[config.mk]
export PLATFORM = ihp-sg13g2
export DESIGN_NAME = cdb_arbiter
export DESIGN_NICKNAME = d
export VERILOG_FILES = /design/src/rtl/cdb_arbiter_pkg.sv /design/src/rtl/cdb_rr_picker.sv /design/src/rtl/cdb_arbiter.sv
export SDC_FILE = /design/constraint.sdc
export NUM_CORES = 1
export LEC_CHECK = 0
export BUFFER_PORTS_ARGS = -buffer_cell sg13g2_buf_2
export CAP_MARGIN = 5
export CORE_MARGIN = 25
export CORE_UTILIZATION = 53
export DETAILED_ROUTE_END_ITERATION = 10
export PLACE_DENSITY = 0.88
export SETUP_SLACK_MARGIN = 0.02
export SYNTH_ARGS = -nofsm -noshare
export SYNTH_HDL_FRONTEND = slang
export SYNTH_SLANG_ARGS = --single-unit
[constraint.sdc]
create_clock -name clock -period 2.9 [get_ports clock]
set_input_delay 0.145 -clock clock [delete_from_list [all_inputs] [get_ports clock]]
set_output_delay 0.145 -clock clock [all_outputs]
set_load 0.1 [all_outputs]
[src/rtl/cdb_arbiter_pkg.sv]
// cdb_arbiter_pkg: shared FU/CDB types and sizing for the CDB arbiter slice.
`ifndef N
`define N 2
`endif
`ifndef NUM_FU_ALU
`define NUM_FU_ALU 2
`endif
`ifndef NUM_FU_MULT
`define NUM_FU_MULT 2
`endif
`ifndef NUM_FU_BRANCH
`define NUM_FU_BRANCH 1
`endif
`ifndef NUM_FU_MEM
`define NUM_FU_MEM 1
`endif

package cdb_arbiter_pkg;
    localparam int NUM_FU_ALU = `NUM_FU_ALU;
    localparam int NUM_FU_MULT = `NUM_FU_MULT;
    localparam int NUM_FU_BRANCH = `NUM_FU_BRANCH;
    localparam int NUM_FU_MEM = `NUM_FU_MEM;
    localparam int R = NUM_FU_ALU + NUM_FU_MULT + NUM_FU_BRANCH + NUM_FU_MEM;
    localparam int PTR_W = $clog2(R);

    typedef logic [5:0] PHYS_TAG;
    typedef logic [31:0] DATA;

    // MEM is declared first so ALU lands in the low bits when flattened.
    typedef struct packed {
        logic [NUM_FU_MEM-1:0] mem;
        logic [NUM_FU_BRANCH-1:0] branch;
        logic [NUM_FU_MULT-1:0] mult;
        logic [NUM_FU_ALU-1:0] alu;
    } FU_REQUESTS;

    typedef FU_REQUESTS FU_GRANTS;

    typedef struct packed {
        PHYS_TAG tag;
        DATA data;
    } FU_RESULT;

    typedef struct packed {
        FU_RESULT [NUM_FU_MEM-1:0] mem;
        FU_RESULT [NUM_FU_BRANCH-1:0] branch;
        FU_RESULT [NUM_FU_MULT-1:0] mult;
        FU_RESULT [NUM_FU_ALU-1:0] alu;
    } FU_RESULTS;

    typedef struct packed {
        logic valid;
        PHYS_TAG tag;
        DATA data;
    } CDB_PACKET;
endpackage

[src/rtl/cdb_rr_picker.sv]
// cdb_rr_picker: circular scan from ptr_i, first S set request bits become ordered one-hot grants.
module cdb_rr_picker #(
    parameter int R = 6,
    parameter int S = 2,
    parameter int PW = $clog2(R)
) (
    input logic [R-1:0] req_i,
    input logic [PW-1:0] ptr_i,
    output logic [S-1:0][R-1:0] gnt_o
);
    int idx;
    int cnt;

    always_comb begin
        gnt_o = '0;
        cnt = 0;
        idx = 0;
        for (int i = 0; i < R; i++) begin
            idx = int'(ptr_i) + i;
            if (idx >= R) idx = idx - R;
            if (req_i[idx] && cnt < S) begin
                gnt_o[cnt][idx] = 1'b1;
                cnt = cnt + 1;
            end
        end
    end
endmodule

[src/rtl/cdb_arbiter.sv]
// cdb_arbiter: round-robin CDB slot arbiter with combinational grants and registered broadcast.
// CDB_STARVE_GUARD_EN adds per-requester starvation counters that force slot 0.
module cdb_arbiter
    import cdb_arbiter_pkg::*;
#(
    parameter int NUM_CDB = `N,
    parameter int STARVE_LIMIT = 4
) (
    input logic clock,
    input logic reset,
    input logic mispredict,
    input FU_REQUESTS cdb_requests,
    input logic [`NUM_FU_MULT-1:0] mult_requests,
    input FU_RESULTS fu_results,
    output FU_GRANTS fu_grants,
    output CDB_PACKET [NUM_CDB-1:0] cdb_out,
    output logic [PTR_W-1:0] rr_ptr_dbg
);
    logic [R-1:0] req, req_eff, pick_req, g_flat;
    logic [PTR_W-1:0] rr_ptr_q, rr_ptr_d;
    logic [NUM_CDB-1:0][R-1:0] pick, slot;
    CDB_PACKET [NUM_CDB-1:0] cdb_d, cdb_q;
    FU_RESULT [R-1:0] res;

    assign req = {cdb_requests.mem, cdb_requests.branch, cdb_requests.mult | mult_requests, cdb_requests.alu};
    assign req_eff = (reset || mispredict) ? '0 : req;
    assign res = fu_results;

    cdb_rr_picker #(.R(R), .S(NUM_CDB), .PW(PTR_W)) u_picker (
        .req_i(pick_req),
        .ptr_i(rr_ptr_q),
        .gnt_o(pick)
    );

`ifdef CDB_STARVE_GUARD_EN
    localparam int CW = $clog2(STARVE_LIMIT + 1);
    logic [CW-1:0] cnt_q [R];
    logic [R-1:0] starving, frc;

    always_comb begin
        starving = '0;
        for (int i = 0; i < R; i++) starving[i] = req_eff[i] && (cnt_q[i] == CW'(STARVE_LIMIT));
    end

    // Lowest-index starving requester wins slot 0; the scan fills the rest.
    assign frc = starving & (~starving + R'(1));
    assign pick_req = req_eff & ~frc;

    always_comb begin
        slot = pick;
        if (|frc) begin
            slot[0] = frc;
            for (int k = 1; k < NUM_CDB; k++) slot[k] = pick[k-1];
        end
    end

    always_ff @(posedge clock) begin
        for (int i = 0; i < R; i++) begin
            if (reset) cnt_q[i] <= '0;
            else if (req[i] && !g_flat[i]) cnt_q[i] <= (cnt_q[i] == CW'(STARVE_LIMIT)) ? cnt_q[i] : cnt_q[i] + CW'(1);
            else cnt_q[i] <= '0;
        end
    end
`else
    assign pick_req = req_eff;
    assign slot = pick;
`endif

    always_comb begin
        g_flat = '0;
        for (int k = 0; k < NUM_CDB; k++) g_flat = g_flat | slot[k];
    end

    assign fu_grants = g_flat;

    // Later slots overwrite rr_ptr_d, so it ends up just past the last granted requester.
    always_comb begin
        rr_ptr_d = rr_ptr_q;
        cdb_d = '0;
        for (int k = 0; k < NUM_CDB; k++) begin
            for (int i = 0; i < R; i++) begin
                if (slot[k][i]) begin
                    rr_ptr_d = (i == R - 1) ? '0 : PTR_W'(i + 1);
                    cdb_d[k] = '{valid: 1'b1, tag: res[i].tag, data: res[i].data};
                end
            end
        end
    end

    always_ff @(posedge clock) begin
        if (reset || mispredict) begin
            rr_ptr_q <= '0;
            cdb_q <= '0;
        end else begin
            rr_ptr_q <= rr_ptr_d;
            cdb_q <= cdb_d;
        end
    end

    assign cdb_out = cdb_q;
    assign rr_ptr_dbg = rr_ptr_q;
endmodule

### After elaboration in Yosys (flattened, before gate mapping)

Cells that the tools add are included.

* output and inout port bits: 87
* bits in registers: 81

* mux-type cells: 81
* reductions and logical operators: 21
* $add $sub $neg: 15
* bitwise gates (word level): 7
* order comparisons: 33

Operators with widths (number)
* $mux W39: 12
* $ge A32 B1 Y1 const B: 10
* $mux W32: 10
* $lt A32 B3 Y1 const B: 8
* $lt A32 B5 Y1 const B: 6
* $ge A32 B4 Y1 const B: 5
* $sub A32 B4 Y32 const B: 5
* $add A32 B2 Y32 const B: 3
* $mux W12: 5
* $or A12 B12 Y12: 4
* $mux W6: 7
* $mux W3: 11
* $demux W6 S1: 5
* $mux W1: 19
* $bmux W1 S3: 6
* $demux W1 S3: 6
* $logic_and A1 B1 Y1: 16
* $or A6 B12 Y12: 1
* $reduce_bool A11 Y1: 1
* $reduce_bool A9 Y1: 1
* $add A3 B2 Y4 const B: 2
* $add A3 B3 Y4 const B: 2
* $or A6 B6 Y6: 1
* $add A3 B1 Y4 const B: 1
* other kinds (9): 10

### Logic depth before layout (Yosys ltp)

* depth after elaboration: 35
* gate-level depth with buffers: 17
* gate-level depth less buffers: 11

### Cells and area by module

A second synthesis with hierarchy kept.

* cells, all modules: 1138
* area total of the unflattened synthesis: 14861.3 µm²

Modules (own cells, without submodules)
* cdb_arbiter: seq. area each 3968.1 µm², area each 11907.9 µm², cells an instance 877, times used 1
* cdb_rr_picker: seq. area each 0.0 µm², area each 2953.4 µm², cells an instance 261, times used 1

### Worst setup path before layout

OpenSTA, ideal clock, no wires.

* kind: reg2out
* start point: register rr_ptr_q[1] (netlist: rr_ptr_dbg[1])
* end point: output fu_grants[5] (netlist bit)
* required time: 2.755 ns
* data arrival time: 2.502 ns
* stages on the path, launching flop included: 16
* setup slack: 0.253 ns
* path buffers: 7
* path through: dfrbpq_1 > buf_8 > nand2b_1 > buf_2 > nand2_2 > a221oi_1 > a21o_1 > buf_4 > buf_2 > mux2_1 > o21ai_1 > a21o_1 > buf_1 > buf_1 > buf_1 > or2_1

RTL lines
* from (decl): RTL line cdb_arbiter.sv:20 `logic [PTR_W-1:0] rr_ptr_q, rr_ptr_d;`
* from (signal assigned): RTL line cdb_arbiter.sv:95 `rr_ptr_q <= rr_ptr_d;`
* to (decl): RTL line cdb_arbiter.sv:15 `output FU_GRANTS fu_grants,`

==> impl_metrics.env <==
export IMPL_run_status="finished, violations left"
export IMPL_failed_checks="fanout limit"
export IMPL_grt_pass1_wl_um=63700
export IMPL_ys_seq_elements=81
export IMPL_wl_metal3_um=20000
export IMPL_final_cell_count_no_fill=1282
export IMPL_maxSlewViolCount=0
export IMPL_worst_path_max_fanout=8
export IMPL_placement_cell_area_um2=14700
export IMPL_finalWorstPathRequiredPeriod_ps=2760
export IMPL_vias=8956
export IMPL_grt_pass1_vias=8140
export IMPL_cts_htree_levels=4
export IMPL_hold_path_startpoint="fu_results[73]"
export IMPL_gpl_final_weighted_congestion=0.608
export IMPL_clkSlewWorstSetupHoldPaths_ps=30
export IMPL_worst_hold_path_num_cells=3
export IMPL_tightest_slew_ps=320
export IMPL_nNetsFinal=1508
export IMPL_placedCellCount=1234
export IMPL_critPathLaunchType="flop"
export IMPL_multiInputGateArea_um2=6230
export IMPL_leakage_nw=395
export IMPL_postLayoutCellArea_um2=15700
export IMPL_drt_wirelength_per_cell_um=35.9
export IMPL_vias_per_cell=6.99
export IMPL_clock_sinks=81
export IMPL_cts_inserted_buffers=17
export IMPL_power_clock_fraction=0.139
export IMPL_crit_required_ps=2760
export IMPL_synthesis_area_um2=11000
export IMPL_finalCritPeriodShare=0.952
export IMPL_swShare=0.475
export IMPL_drive_gt1_frac=0.296
export IMPL_reg_to_reg_slack_setup_ps=230
export IMPL_max_freq_mhz=362
export IMPL_power_density_cell_area_nw_per_um2=573
export IMPL_metal4_wirelength_um=5750
export IMPL_regToRegEndpoint="cdb_out[61]$_SDFF_PP0_"
export IMPL_wl_um=46000
export IMPL_fp_dieArea_um2=37800
export IMPL_finalSetupTns_ps=0
export IMPL_cell_family_with_most_cp_delay="buffers and inverters"
export IMPL_synth_cell_types=37
export IMPL_worst_setup_path_end_kind="output pin"
export IMPL_drt_first_pass_iters=5
export IMPL_first_iter_violations=1237
export IMPL_synth_sequential_area_ratio=0.359
export IMPL_worst_r2r_startpoint="rr_ptr_dbg[1]$_SDFFE_PP0P_"
export IMPL_final_setup_worst_slack_ps=140
export IMPL_rows=37
export IMPL_cts_tree="built"
export IMPL_holdBufCountCts=0
export IMPL_min_delay_worst_endpoint="cdb_out[74]$_SDFF_PP0_"
export IMPL_globalRoute_busiestLayer="Metal2"
export IMPL_setup_repair_after_global_routing_missed_its_margin="yes"
export IMPL_groute_layer_metal2_usage=0.382
export IMPL_globalRoutemetal3Util=0.234
export IMPL_setup_worst_path_class="reg -> out"
export IMPL_taps=0
export IMPL_placement_setup_worst_slack_ps=163
export IMPL_antenna_found_initial=0
export IMPL_power_total_mw=9.00
export IMPL_syn_avg_cell_area_um2=13.8
export IMPL_max_clock_path_buffers=2
export IMPL_cpMaxStageDelayCell="sg13g2_dfrbpq_2"
export IMPL_fill_cells=847
export IMPL_power_report_internal_total_mw=4.72
export IMPL_die_height_um=194
export IMPL_grtUsageTotal=0.153
export IMPL_grt_overflow_total=0
export IMPL_ir_worst_vdd_v=0.0159
export IMPL_seqPwrFrac=0.262
export IMPL_synthCells=799
export IMPL_area_growth_pct=42.2
export IMPL_timing_critical_path_mode_cell="sg13g2_buf_1"
export IMPL_num_io_pins=326
export IMPL_floorplan_initialDensity=0.550
export IMPL_final_hold_violation_count=0
export IMPL_timing_critical_path_buf_inv=6
export IMPL_worstSkewPairLatency_ps=300
export IMPL_routedLengthmetal2_um=20000
export IMPL_critical_path_max_stage_delay_ps=260
export IMPL_setup_violations=0
export IMPL_final_setup_skew_ps=9.71
export IMPL_drtAntennaViolNets=0
export IMPL_cts_root_buf="sg13g2_buf_8"
export IMPL_switching_power_mw=4.28
export IMPL_power_share_combinational=0.600
export IMPL_drc=0
export IMPL_detailedPlacementHpwl_um=36200
export IMPL_metal4_track_demand_over_resource_in_global_routing=0.0155
export IMPL_die_w_um=194
export IMPL_r2r_worst_path_cells=16
export IMPL_critical_path_arrival_ps=2610
export IMPL_drv_fanout=1
export IMPL_holdCritPathClass="in -> reg"
export IMPL_timing_max_cap_violations=0
export IMPL_synth_warnings=1
export IMPL_grt_max_degree=17
export IMPL_max_slew_margin=0.873
export IMPL_placement_io_buffers=325
export IMPL_critical_path_cell_chain="buf_1, inv_1, buf_1, nor2_1, nand2_1, a22oi_1, buf_1, nor4_2, and2_1, a221oi_1, o21ai_1, buf_2, or2_1, buf_16"
export IMPL_sequential_cell_area_um2=3970
export IMPL_coreArea_um2=20100
export IMPL_num_antenna_cells=0
cells in the mapped netlist:
cell	instances	share of area
sg13g2_a21oi_1	18	0.015
sg13g2_o21ai_1	23	0.019
sg13g2_inv_1	8	0.0039
sg13g2_nor2b_1	6	0.0049
sg13g2_mux4_1	2	0.0069
sg13g2_nor4_2	4	0.0079
sg13g2_mux2_1	12	0.020
sg13g2_and3_1	4	0.0046
sg13g2_tiehi	1	0.00066
sg13g2_nand3_1	15	0.012
sg13g2_nor4_1	5	0.0049
sg13g2_nand4_1	83	0.082
sg13g2_nor3_2	1	0.0015
sg13g2_buf_8	7	0.015
sg13g2_and3_2	3	0.0035
sg13g2_or2_1	14	0.012
sg13g2_xnor2_1	3	0.0039
sg13g2_nor2b_2	1	0.0012
sg13g2_buf_1	37	0.024
sg13g2_nor3_1	10	0.0082
sg13g2_a221oi_1	12	0.016
sg13g2_buf_2	32	0.026
sg13g2_dfrbpq_1	81	0.36
sg13g2_nor2_2	2	0.0020
sg13g2_a21o_1	10	0.012
sg13g2_nand3b_1	4	0.0046
sg13g2_a21oi_2	1	0.0013
sg13g2_nand2_1	180	0.12
sg13g2_and2_1	8	0.0066
sg13g2_or4_1	2	0.0026
sg13g2_buf_4	7	0.0092
sg13g2_a22oi_1	164	0.16
sg13g2_nand2_2	1	0.00099
sg13g2_nand2b_2	1	0.0013
sg13g2_nand2b_1	9	0.0074
sg13g2_nor2_1	22	0.014
sg13g2_or3_1	6	0.0069
cell families after synthesis:
| kind of cell | Yosys count | share of synthesized area |
|---|---|---|
| other | 1 | 0.000657 |
| DFF | 81 | 0.359 |
| AOI/OAI and AO/OA | 228 | 0.223 |
| and+or+nand+nor | 381 | 0.307 |
| buffers and inverters | 91 | 0.0787 |
| xor gates and xnor gates | 3 | 0.00394 |
| muxes | 14 | 0.0266 |
layout make-up:
cell class                      count  share of cell area
Multi-Input combinational cell    626               0.396
Sequential cell                    81               0.253
Clock inverter                     15             0.00520
Tie cell                           81              0.0374
Timing Repair Buffer              454               0.258
Clock buffer                       17              0.0477
Inverter                            8             0.00277
power by group through the flow:
stage	Sequential [mW]	Combinational, mW	Clock [mW]
2_1_floorplan	3.72	2.44	0
3_3_place_gp	2.34	5.11	0
3_5_place_dp	2.35	5.15	0
4_1_cts	2.35	5.23	1.25
5_1_grt	2.37	5.68	1.29
6_report	2.35	5.40	1.25
worst max-delay path by stage:
stage / start / end / slack, ps / cells past startpoint
global placement: rr_ptr_dbg[0]$_SDFFE_PP0P_ / cdb_out[61]$_SDFF_PP0_ / 200 / 13
global route: rr_ptr_dbg[2]$_SDFFE_PP0P_ / fu_grants[5] / -20 / 15
detailed placement: rr_ptr_dbg[0]$_SDFFE_PP0P_ / cdb_out[61]$_SDFF_PP0_ / 160 / 13
CTS: rr_ptr_dbg[0]$_SDFFE_PP0P_ / fu_grants[5] / 30 / 13
floorplan: rr_ptr_dbg[1]$_SDFFE_PP0P_ / fu_grants[5] / 250 / 15
finish: rr_ptr_dbg[0]$_SDFFE_PP0P_ / fu_grants[2] / 140 / 14
through the flow:
step           hold slack (ps)   util
6_report                  44.9  0.783
5_1_grt                   23.7  0.783
4_1_cts                   27.0  0.776
3_5_place_dp               343  0.733
3_3_place_gp               341  0.733
2_1_floorplan              269      -
what timing repair did:
action	4_1_cts	5_1_grt
gates resized for setup	0	13
gates cloned	0	0
setup buffers	3	13
endpoints found under the setup margin	4	14
pin swaps	1	4
endpoints found under the hold margin	0	0
cell usage in the layout, fill, tap and decap left out, drive strengths merged, types with 12 or more instances in the layout:
| master | instances |
|---|---|
| nor2 | 24 |
| inv | 23 |
| nand4 | 83 |
| a221oi | 12 |
| buf | 471 |
| mux2 | 12 |
| a22oi | 164 |
| tiehi | 81 |
| nand3 | 15 |
| or2 | 14 |
| a21oi | 19 |
| nand2 | 181 |
| o21ai | 23 |
| dfrbpq | 81 |
tightest hold or removal path, delay by kind of cell:
kind | cells | cell delay, ps
simple gates | 2 | 70
buf+inv | 1 | 60
registers in the layout (all words and copies together) (netlist names):
register,count
cdb_out,78
rr_ptr_dbg,3
layer usage:
metal / part of all wire / vias up
Metal5: 0.0045 / -
Metal4: 0.13 / 40
Metal3: 0.43 / 857
Metal2: 0.44 / 4111
Metal1: - / 3948
Note: power is estimated with default switching activity, not from simulation.
